`src/rtl/hazard_scoreboard_unit.sv`:
```
// Decode-side hazard unit: a per-register latency scoreboard stalls dependents of
// variable-latency producers, holds a multi-cycle flush after redirects, freezes on dmem.
module hazard_scoreboard_unit #(
  parameter int unsigned REG_ADDR_W  = 5,
  parameter int unsigned NUM_RD      = 2,
  parameter int unsigned MAX_LAT     = 4,
  parameter int unsigned CNT_W       = 3,
  parameter int unsigned FLUSH_DEPTH = 1,
  parameter int unsigned PERF_W      = 16
) (
  input  logic                         CLK,
  input  logic                         RST,
  input  logic                         id_valid,
  input  logic [NUM_RD*REG_ADDR_W-1:0] id_rsel,
  input  logic [NUM_RD-1:0]            id_ruse,
  input  logic [REG_ADDR_W-1:0]        id_wsel,
  input  logic                         id_wen,
  input  logic [CNT_W-1:0]             id_lat,
  input  logic [1:0]                   pc_src,
  input  logic                         dmem_busy,
  output logic                         pc_en,
  output logic                         id_en,
  output logic                         flushed,
  output logic                         ex_bubble,
  output logic                         issue,
  output logic [PERF_W-1:0]            stall_cnt,
  output logic [PERF_W-1:0]            flush_cnt
);

  localparam int unsigned NumRegs = 2 ** REG_ADDR_W;
  localparam int unsigned FlW     = (FLUSH_DEPTH > 1) ? $clog2(FLUSH_DEPTH) : 1;
  localparam logic [CNT_W-1:0] MaxLat   = CNT_W'(MAX_LAT);
  localparam logic [FlW-1:0]   FlReload = FlW'(FLUSH_DEPTH - 1);

  logic [CNT_W-1:0]      sb_cnt_q [NumRegs];
  logic [CNT_W-1:0]      sb_cnt_d [NumRegs];
  logic [FlW-1:0]        fl_cnt_q, fl_cnt_d;
  logic [PERF_W-1:0]     stall_cnt_q, stall_cnt_d;
  logic [PERF_W-1:0]     flush_cnt_q, flush_cnt_d;
  logic                  freeze, redirect, flush_act, dstall;
  logic [REG_ADDR_W-1:0] rd_idx;

  assign freeze    = dmem_busy;
  assign redirect  = (pc_src != 2'd0);
  assign flush_act = redirect || (fl_cnt_q != '0);
  assign stall_cnt = stall_cnt_q;
  assign flush_cnt = flush_cnt_q;

  always_comb begin
    dstall = 1'b0;
    rd_idx = '0;
    for (int i = 0; i < NUM_RD; i++) begin
      rd_idx = id_rsel[i*REG_ADDR_W +: REG_ADDR_W];
      if (id_valid && id_ruse[i] && (rd_idx != '0) && (sb_cnt_q[rd_idx] != '0)) begin
        dstall = 1'b1;
      end
    end
  end

  // Priority: reset, freeze, flush, data stall, normal.
  always_comb begin
    pc_en     = 1'b1;
    id_en     = 1'b1;
    flushed   = 1'b0;
    ex_bubble = 1'b0;
    issue     = 1'b0;
    if (RST) begin
      pc_en     = 1'b0;
      id_en     = 1'b0;
      flushed   = 1'b1;
      ex_bubble = 1'b1;
    end else if (freeze) begin
      pc_en = 1'b0;
      id_en = 1'b0;
    end else if (flush_act) begin
      flushed   = 1'b1;
      ex_bubble = 1'b1;
    end else if (dstall) begin
      pc_en     = 1'b0;
      id_en     = 1'b0;
      ex_bubble = 1'b1;
    end else begin
      issue = id_valid;
    end
  end

  always_comb begin
    sb_cnt_d    = sb_cnt_q;
    fl_cnt_d    = fl_cnt_q;
    stall_cnt_d = stall_cnt_q;
    flush_cnt_d = flush_cnt_q;
    if (!freeze) begin
      for (int r = 1; r < NumRegs; r++) begin
        if (sb_cnt_q[r] != '0) sb_cnt_d[r] = sb_cnt_q[r] - CNT_W'(1);
      end
      // Issue write lands after the decrement so it overrides the same entry.
      if (issue && id_wen && (id_wsel != '0)) begin
        sb_cnt_d[id_wsel] = (id_lat > MaxLat) ? MaxLat : id_lat;
      end
      if (flush_act) begin
        fl_cnt_d = redirect ? FlReload : fl_cnt_q - FlW'(1);
        if (flush_cnt_q != {PERF_W{1'b1}}) flush_cnt_d = flush_cnt_q + PERF_W'(1);
      end else if (dstall) begin
        if (stall_cnt_q != {PERF_W{1'b1}}) stall_cnt_d = stall_cnt_q + PERF_W'(1);
      end
    end
    sb_cnt_d[0] = '0;
  end

  always_ff @(posedge CLK) begin
    if (RST) begin
      for (int r = 0; r < NumRegs; r++) sb_cnt_q[r] <= '0;
      fl_cnt_q    <= '0;
      stall_cnt_q <= '0;
      flush_cnt_q <= '0;
    end else begin
      for (int r = 0; r < NumRegs; r++) sb_cnt_q[r] <= sb_cnt_d[r];
      fl_cnt_q    <= fl_cnt_d;
      stall_cnt_q <= stall_cnt_d;
      flush_cnt_q <= flush_cnt_d;
    end
  end

endmodule

```
`config.mk`:
```
export PLATFORM = ihp-sg13g2
export DESIGN_NAME = hazard_scoreboard_unit
export DESIGN_NICKNAME = d
export VERILOG_FILES = /design/src/rtl/hazard_scoreboard_unit.sv
export SDC_FILE = /design/constraint.sdc
export NUM_CORES = 1
export LEC_CHECK = 0
export ABC_AREA = 1
export BUFFER_PORTS_ARGS = -buffer_cell sg13g2_buf_2
export CAP_MARGIN = 20
export CORE_MARGIN = 24
export CORE_UTILIZATION = 45
export CTS_BUF_LIST = sg13g2_buf_16
export CTS_CLUSTER_DIAMETER = 30
export CTS_CLUSTER_SIZE = 4
export DETAILED_ROUTE_END_ITERATION = 8
export PLACE_DENSITY = 0.77
export REMOVE_ABC_BUFFERS = 1
export SLEW_MARGIN = 20
export SYNTH_ARGS = -nofsm -noshare
export SYNTH_HDL_FRONTEND = slang
export SYNTH_SLANG_ARGS = --single-unit
export TNS_END_PERCENT = 1
```
`constraint.sdc`:
```
create_clock -name CLK -period 1.7 [get_ports CLK]
set_clock_uncertainty 0.1 [all_clocks]
set_input_delay 0.255 -clock CLK [delete_from_list [all_inputs] [get_ports CLK]]
set_output_delay 0.255 -clock CLK [all_outputs]
set_load 0.05 [all_outputs]
```
==> run summary, run 1 <==
Leakage -> 973.3 nW
Worst Path Required -> 1.77 ns
Final #Nets -> 1941
r2r startpoint -> sb_cnt_q[54]
Simple-Gate Fraction of Synth Area -> 41.43%
Power Total -> 10.87 mW
Total Neg Setup Slack -> -27.12 ns
Period Utilization, post-route -> 122.4%
initial core utilization -> 45.81%
P_int -> 8.758 mW
IO buf count -> 63
CP max stage cell -> dfrbpq_1
vias in the first global route -> 10490
Vias -> 10970
root buffer cell -> buf_16
Worst Setup Slack, final -> -0.3807 ns
Rows -> 50
CTS buffer count -> 49
PwrDens -> 465.6 mW/mm²
WL/cell -> 22.13 µm
fin crit period -> 2.081 ns
initial DRC count -> 735
most frequent cells after synthesis -> nand2_1 (251), nor2_1 (202), o21ai_1 (130)
count of cell types in the netlist -> 34
H-tree levels -> 5
Setup Crit Path Kind -> reg -> reg
Tapcells -> 0
final setup fails -> 113
switch share -> 19.45%
worst-skew pair later-pin latency -> 0.29 ns
xor-xnor portion of the synthesized cell area -> 0.7859%
Clock Sinks -> 126
Final HPWL DP -> 31810 µm
global route overflow -> 0
Chip Height -> 240.2 µm
RR Endpoint -> sb_cnt_q[90]
top-count cell post-synth -> nand2_1
mux cell area share after synthesis -> 0%
worst path bufs/invs -> 4
synthesized area -> 0.01662 mm²
clock power share -> 51.3%
Synth Instances -> 1379
Vias/cell -> 5.729
final wirelength -> 42350 µm
fin. max-slew vios -> 0
IO Pins -> 64
family with the most delay on the worst path -> simple AND/OR/NAND/NOR gates
WHS Endpoint -> sb_cnt_q[31]
Antenna Nets Post-Route -> 0
Synth area leaders -> dfrbpq_1 (37%), nand2_1 (11%), nor2_1 (8.8%), o21ai_1 (7.1%), nor2b_1 (5.1%)
status -> complete, but fails checks
peak supply drop -> 11.56 mV
width of the die -> 240.2 µm
GRT Overall Usage -> 9.513%
Top FF cell, synth -> dfrbpq_1
first-pass GRT wire length -> 65400 µm
top cell type's share of synthesized area -> 37.13%
TritonCTS clock tree -> built
share of layout cells above drive strength 1 -> 18.23%
DR pass1 iterations -> 5
critical path cell sequence -> nor2_2, nand3_1, nand2_2, nand2_1, nand2_1, nand2_1, nand2_1, nand3_1, nand2_2, nand3_1, buf_2, nor3_2, buf_2, nand3_1, buf_4, buf_1, nand3_1, nand2_1, nor2b_1, nor2_2
GPL Wtd Cong -> 0.5172
Fmax -> 480.6 MHz
Hold Buf Count CTS -> 0
unrepaired setup endpoints after global routing -> yes
Psw -> 2.115 mW
failing checks -> fanout limit, setup timing
max-cap violations -> 0
Crit Path Max Fanout -> 5
measured slew at the worst slew-check pin -> 0.3182 ns
Flop pwr share -> 38.8%
Comb pwr share -> 9.9%
hold path start -> RST
FF-to-FF path depth -> 20
hold depth -> 4
synth-to-layout area growth -> 40.50%
Rel. slew slack -> 87.31%
initial antenna violation count -> 0
Mapped Avg Cell Area -> 12.05 µm²
max incr delay on CP -> 0.18 ns
sequential fraction of the synthesis area -> 37.13%
CTS Buffer Depth -> 3
Hold Path Class -> in -> reg
kind of end point of the critical path -> register
die area -> 0.05770 mm²
core region area -> 0.03629 mm²
Critical Path AT -> 2.16 ns
Final Hold Viols -> 0
FF+latch count, synth -> 126
Compound-Gate Fraction of Synth Area -> 11.61%
largest net degree at the start of global routing -> 17
critical path startpoint category -> register
largest family of logic cells by synthesized area -> simple AND/OR/NAND/NOR gates
Clock Pin Slew Worst Setup and Hold Paths -> 0.02 ns
Antenna diodes -> 0
synth warn -> 1
flop-to-flop setup slack -> -0.38 ns
max-fanout violation count -> 1
drt drc -> 0
Yosys top cell by area -> dfrbpq_1
tightest hold or removal path, delay by kind of cell:
| family | cells | cell delay, ns |
|---|---|---|
| buffers and inverters | 1 | 0.08 |
| and+or+nand+nor | 3 | 0.13 |
what timing repair did:
| item | 4_1_cts | 5_1_grt |
|---|---|---|
| pin swaps | 19 | 30 |
| hold endpoints to repair | 0 | 0 |
| setup endpoints to repair | 113 | 127 |
| gates resized for setup | 57 | 84 |
| setup buffers | 6 | 8 |
stage by stage:
stage	instance area [µm²]	utilization (%)	hold slack [ns]	std cells	worst slack, ns
2_1_floorplan	16760	-	0.1576	1419	-2.029
3_3_place_gp	20360	56.09	0.1680	1849	-0.5139
6_report	23360	64.37	0.1159	1914	-0.3807
5_1_grt	23360	64.37	0.07704	1914	-0.5035
3_5_place_dp	20360	56.09	0.1719	1849	-0.6029
4_1_cts	22930	63.19	0.09160	1906	-0.2774
cell type report:
class	count	area, µm²
Tie cell	126	914.5
Fill cell	1867	12930
Inverter	127	749.3
Clock buffer	49	2223
Sequential cell	126	6182
Multi-Input combinational cell	1040	9351
Clock inverter	2	10.89
Timing Repair Buffer	444	3926
registers in the layout (all words and copies together) (netlist names):
| signal | flops |
|---|---|
| sb_cnt_q | 93 |
| flush_cnt | 16 |
| stall_cnt | 16 |
| fl_cnt_q | 1 |
power groups by stage:
stage          Clock [mW]  Combinational, mW  Sequential (mW)
2_1_floorplan           0              0.566             4.26
3_3_place_gp            0              0.963             4.23
3_5_place_dp            0              0.985             4.24
4_1_cts              5.61               1.02             4.21
5_1_grt              5.78               1.19             4.23
6_report             5.58               1.08             4.22
layout by cell type (no fill, tap or decap), types with 3 or more instances in the layout:
cell      Yosys  routed
tiehi         1     126
nor2b_2       2      26
inv_2         6      13
dfrbpq_2      0       5
nor2_2       21      45
a21o_1        3       3
nand3_1      83      83
buf_1        66     303
nor3_2        4      14
nand3b_1      3       3
buf_8         5      21
xor2_1        3       3
inv_1       117     111
nand2_2      11      42
nor3_1       52      42
nand4_1      76      76
nand2_1     251     220
nor2_1      202     178
buf_2        11     105
nor2b_1      94      70
nand2b_1     13      13
a21oi_1      77      73
buf_16        1      51
nor4_2        1       3
inv_4         4       4
xnor2_1       6       6
a21oi_2       1       5
buf_4         2      13
o21ai_1     130     130
dfrbpq_1    126     121
worst max path at each step:
stage | from | to | depth (start not counted)
6_report | sb_cnt_q[54] | sb_cnt_q[90] | 20
3_5_place_dp | id_rsel[0] | sb_cnt_q[64] | 19
3_3_place_gp | id_rsel[0] | sb_cnt_q[65] | 19
4_1_cts | sb_cnt_q[4] | sb_cnt_q[26] | 18
2_1_floorplan | id_rsel[7] | sb_cnt_q[53] | 17
5_1_grt | sb_cnt_q[54] | sb_cnt_q[90] | 20
kinds of logic (layout without fill, tap and decap cells):
kind of cell | count (synthesis) | in the layout
simple gates | 820 | 820
buf+inv | 212 | 622
compound gates | 211 | 211
flops | 126 | 126
xor+xnor | 9 | 9
other cells | 1 | 126
routing by layer:
metal	wire, µm	vias up	global-route usage (%)
Metal5	130	-	0
Metal1	-	5564	-
Metal2	21590	4898	24.20
Metal3	17290	483	14.50
Metal4	3339	21	0.4276
(Power assumes the default switching activity.)
==> inputs of run 2 (changes only) <==
Settings changed: ABC_AREA 1 to unset, PLACE_DENSITY 0.77 to 0.66.
==> run summary, run 2 <==
status -> complete, but fails checks
failing checks -> fanout limit, setup timing
Mapped Avg Cell Area -> 15.10 µm²
sequential fraction of the synthesis area -> 39.00%
DP Area -> 0.01880 mm²
unrepaired setup endpoints after global routing -> yes
Final Hold Viols -> 0
Critical Path AT -> 2.20 ns
Leakage -> 931.2 nW
Final #Nets -> 1504
initial DRC count -> 595
Hold Path Class -> reg -> reg
Synth Instances -> 1048
Synth area leaders -> dfrbpq_1 (39%), nor2_1 (6.2%), o21ai_1 (6.1%), a221oi_1 (4.5%), nor3_2 (3.9%)
Worst Path Required -> 1.77 ns
Hold Buf Count CTS -> 0
Rel. slew slack -> 85.85%
largest net degree at the start of global routing -> 17
Rows -> 48
IO buf count -> 63
FF+latch count, synth -> 126
kind of end point of the critical path -> register
Period Utilization, post-route -> 125.3%
fillers -> 1773
die area -> 0.05548 mm²
top cell type's share of synthesized area -> 39.00%
GRT Overall Usage -> 9.086%
synth-to-layout area growth -> 35.44%
Worst Setup Slack, final -> -0.4299 ns
CTS Buffer Depth -> 3
Clock Sinks -> 126
vias in the first global route -> 8785
synthesized area -> 0.01583 mm²
share of layout cells above drive strength 1 -> 20.85%
worst-skew pair later-pin latency -> 0.29 ns
peak supply drop -> 7.073 mV
first-pass GRT wire length -> 58720 µm
width of the die -> 235.6 µm
Antenna Nets Post-Route -> 0
Vias/cell -> 6.167
most frequent cells after synthesis -> nor2_1 (135), dfrbpq_1 (126), o21ai_1 (107)
Inst Count DP -> 1418
global route overflow -> 0
H-tree levels -> 5
Crit Path Max Fanout -> 7
Largest Register -> sb_cnt_q
Antenna diodes -> 0
fin. max-slew vios -> 0
crit path launch -> sb_cnt_q[66]
WL/cell -> 26.03 µm
PwrDens -> 490.1 mW/mm²
max-cap violations -> 0
Clock Pin Slew Worst Setup and Hold Paths -> 0.02 ns
initial core utilization -> 46.60%
GPL Wtd Cong -> 0.5334
r2r startpoint -> sb_cnt_q[66]
CTS buffer count -> 49
hold path start -> fl_cnt_q
final setup fails -> 112
Total Neg Setup Slack -> -22.95 ns
initial antenna violation count -> 0
count of cell types in the netlist -> 38
IO Pins -> 64
root buffer cell -> buf_16
Chip Height -> 235.6 µm
Non-Filler Instances -> 1477
measured slew at the worst slew-check pin -> 0.3548 ns
Top FF cell, synth -> dfrbpq_1
Yosys top cell by area -> dfrbpq_1
Setup Crit Path Kind -> reg -> reg
most frequent cells in the layout -> buf_1 (192), nor2_1 (134), tiehi (126), dfrbpq_1 (122), buf_2 (110)
Final HPWL DP -> 29210 µm
commonest non-fill, non-tap cell in the layout -> buf_1
max-fanout violation count -> 1
Power Total -> 10.51 mW
drt drc -> 0
Final Cell Area -> 0.02144 mm²
DR pass1 iterations -> 5
synth warn -> 1
Tapcells -> 0
top-count cell post-synth -> nor2_1
max reg flops -> 93
final wirelength -> 38450 µm
fin crit period -> 2.130 ns
critical path startpoint category -> register
Fmax -> 469.5 MHz
final core utilization -> 63.12%
core region area -> 0.03397 mm²
TritonCTS clock tree -> built
Vias -> 9108
==> run 2: cell count changes after synthesis, moves of 23 or more <==
cell / previous run / this run
nand4_1: 76 / 12
nor2b_1: 94 / 22
a22oi_1: 0 / 34
nand2_1: 251 / 36
nor3_2: 4 / 38
inv_1: 117 / 28
a221oi_1: 0 / 49
o21ai_1: 130 / 107
nand3b_1: 3 / 28
nand3_1: 83 / 20
nor2_1: 202 / 135
==> run 2: through the flow <==
step | hold WS [ns] | setup slack, ns
after CTS | 0.1838 | -0.3779
after global routing | 0.2182 | -0.5200
after floorplan | 0.1745 | -0.6942
after global placement | 0.1848 | -0.2904
after detailed placement | 0.1920 | -0.3467
final | 0.2036 | -0.4299
==> run 2: final cells by class <==
cell class,instances,area [µm²],area share (%)
Clock buffer,49,2223,10.37
Clock inverter,2,10.89,0.05078
Inverter,29,163.3,0.7617
Multi-Input combinational cell,792,8535,39.81
Sequential cell,126,6180,28.83
Tie cell,126,914.5,4.265
Timing Repair Buffer,353,3413,15.92
==> run 2: repair_timing <==
item	in CTS	in global routing
resized for setup	26	35
setup buffers	7	1
endpoints found under the hold margin	0	0
setup endpoints to repair	113	114
pin swaps	10	32
==> run 2: cell families (layout without fill, tap and decap cells) <==
| family | after synthesis | count (layout) | synth area share, % |
|---|---|---|---|
| and+or+nand+nor | 481 | 481 | 29.63 |
| AOI/OAI and AO/OA | 273 | 273 | 18.29 |
| buffers and inverters | 129 | 433 | 8.139 |
| DFF | 126 | 126 | 39.00 |
| muxes | 23 | 23 | 3.519 |
| xor gates and xnor gates | 15 | 15 | 1.376 |
| other | 1 | 126 | 0.04585 |
==> run 2: power by group <==
part	switching [mW]	total, mW	internal (mW)
clock	1.41	5.58	4.17
sequential	0.0274	4.13	4.11
combinational	0.468	0.794	0.326
total	1.91	10.5	8.60
==> run 2: per-layer routing <==
metal,GRT usage [%],vias up,wire [µm]
Metal3,14.42,292,16900
Metal4,0.3400,2,1663
Metal2,22.43,4204,19860
Metal1,-,4610,-
Metal5,0,-,25
==> run 2: critical path, stage by stage, from the launching register on <==
cell	delay, ns
dfrbpq_2	0.18
nor3_2	0.05
buf_1	0.07
mux4_1	0.17
a221oi_1	0.14
and4_1	0.20
a22oi_1	0.16
buf_1	0.13
buf_1	0.08
buf_1	0.07
buf_1	0.06
or4_1	0.19
buf_4	0.10
nor4_2	0.12
mux2_1	0.20
==> run 2: worst paths after layout <==
check | endpoint | slack, ns | cells past startpoint
hold reg to reg | fl_cnt_q | 0.20 | 1
setup / recovery | stall_cnt[12] | -0.43 | 14
setup reg to reg | stall_cnt[12] | -0.43 | 14
hold / removal | fl_cnt_q | 0.20 | 1
==> inputs of run 3 (changes only) <==
Settings changed: PLACE_DENSITY 0.66 to unset.
Clock period 1.7 ns to 2.3 ns, I/O delays scaled along.
==> run summary, run 3 (synthesized netlist as in run 2, its figures left out) <==
measured slew at the worst slew-check pin -> 0.4922 ns
kind of end point of the critical path -> output pin
share of layout cells above drive strength 1 -> 15.48%
largest net degree at the start of global routing -> 17
r2r startpoint -> sb_cnt_q[15]
Hold Buf Count CTS -> 0
Metal2 Use GR -> 21.64%
Power Total -> 7.663 mW
failing checks -> fanout limit
Final HPWL DP -> 27460 µm
Antenna diodes -> 0
max-fanout violation count -> 1
critical path startpoint category -> register
worst-skew pair later-pin latency -> 0.28 ns
RR Endpoint -> sb_cnt_q[46]
unrepaired setup endpoints after global routing -> no
final setup fails -> 0
Crit Path Max Fanout -> 5
crit path launch -> sb_cnt_q[15]
initial core utilization -> 46.60%
peak supply drop -> 9.187 mV
max incr delay on CP -> 0.22 ns
CTS buffer count -> 49
Vias/cell -> 6.452
Period Utilization, post-route -> 93.51%
IO buf count -> 63
initial antenna violation count -> 0
end of the critical path -> issue
commonest non-fill, non-tap cell in the layout -> nor2_1
status -> complete, but fails checks
Critical Path AT -> 1.71 ns
synth-to-layout area growth -> 23.44%
Largest Register -> sb_cnt_q
initial DRC count -> 658
CP max stage cell -> mux4_1
Clock Pin Slew Worst Setup and Hold Paths -> 0.02 ns
H-tree levels -> 5
Fmax -> 465.0 MHz
flop-to-flop setup slack -> 0.19 ns
Antenna Nets Post-Route -> 0
Total Neg Setup Slack -> 0 ns
FF-to-FF path depth -> 11
GR peak layer -> Metal2
fin crit period -> 2.151 ns
GPL Wtd Cong -> 0.5373
most frequent cells in the layout -> nor2_1 (135), tiehi (126), dfrbpq_1 (125), o21ai_1 (107), buf_1 (99)
Chip Height -> 235.6 µm
TritonCTS clock tree -> built
Clock Sinks -> 126
die area -> 0.05548 mm²
critical path cell sequence -> nor3_2, mux4_1, nand4_1, and4_1, a221oi_1, buf_2, and3_1, buf_8
DR pass1 iterations -> 5
first-pass GRT wire length -> 55110 µm
GRT Overall Usage -> 8.572%
Metal3 GRT Util -> 13.33%
core region area -> 0.03397 mm²
global route overflow -> 0
fin. max-slew vios -> 0
width of the die -> 235.6 µm
Setup Crit Path Kind -> reg -> out
WL/cell -> 27.41 µm
family with the most delay on the worst path -> simple AND/OR/NAND/NOR gates
Rows -> 48
worst hold slack -> 0.1689 ns
Hold Path Class -> in -> reg
Metal4 usage -> 0.2056%
Rel. slew slack -> 80.37%
Leakage -> 1017 nW
CTS Buffer Depth -> 3
PwrDens -> 392.2 mW/mm²
critical path depth -> 8
max reg flops -> 93
Worst Path Required -> 1.86 ns
Tapcells -> 0
IO Pins -> 64
final wirelength -> 35930 µm
vias in the first global route -> 8169
Final #Nets -> 1338
worst path bufs/invs -> 2
Final Hold Viols -> 0
root buffer cell -> buf_16
Vias -> 8459
drt drc -> 0
max-cap violations -> 0
-- run 3: area by class of cell --
cell class | count | area (µm²)
Fill cell | 1878 | 14430
Multi-Input combinational cell | 792 | 8379
Sequential cell | 126 | 6174
Clock buffer | 49 | 2223
Timing Repair Buffer | 187 | 1675
Tie cell | 126 | 914.5
Inverter | 29 | 163.3
Clock inverter | 2 | 10.89
-- run 3: worst min path at each step --
stage,start,to,slack [ns],cells past startpoint
after detailed placement,fl_cnt_q,fl_cnt_q,0.19,1
after global placement,fl_cnt_q,fl_cnt_q,0.19,1
after CTS,RST,stall_cnt[15],0.16,2
final,RST,stall_cnt[15],0.17,2
after floorplan,fl_cnt_q,fl_cnt_q,0.17,1
after global routing,RST,stall_cnt[15],0.16,2
-- run 3: power by group --
part	internal, mW	switching [mW]
combinational	0.173	0.293
sequential	3.03	0.0442
clock	3.08	1.03
-- run 3: metrics by stage --
| stage | setup slack [ns] | utilization (%) | std cells | area [µm²] |
|---|---|---|---|---|
| floorplan | -0.1458 | - | 1073 | 15610 |
| global placement | 0.1360 | 50.67 | 1253 | 17210 |
| detailed placement | 0.09057 | 50.67 | 1253 | 17210 |
| CTS | 0.005698 | 57.24 | 1304 | 19440 |
| global route | 0.001511 | 57.53 | 1311 | 19540 |
| finish | 0.1493 | 57.53 | 1311 | 19540 |
-- run 3: routing by layer --
metal / up-vias / wire (µm) / share of wire (%)
Metal4: 7 / 1875 / 5.2
Metal5: - / 51 / 0.14
Metal3: 309 / 15380 / 43
Metal2: 3861 / 18630 / 52
Metal1: 4282 / - / -
-- run 3: worst reg2reg max path, stage delays in order, from the launching register on --
cell and delay, ns:
dfrbpq_1 0.20, nor3_2 0.19, mux4_1 0.22, nand4_1 0.12, and4_1 0.14, a221oi_1 0.16
buf_1 0.11, buf_1 0.16, and3_1 0.20, buf_1 0.16, a221oi_1 0.10, nor3_1 0.11
-- run 3: timing repair --
| action | 4_1_cts | 5_1_grt |
|---|---|---|
| setup buffers | 0 | 7 |
| setup endpoints to repair | 0 | 4 |
| resized for setup | 0 | 8 |
| hold endpoints to repair | 0 | 0 |
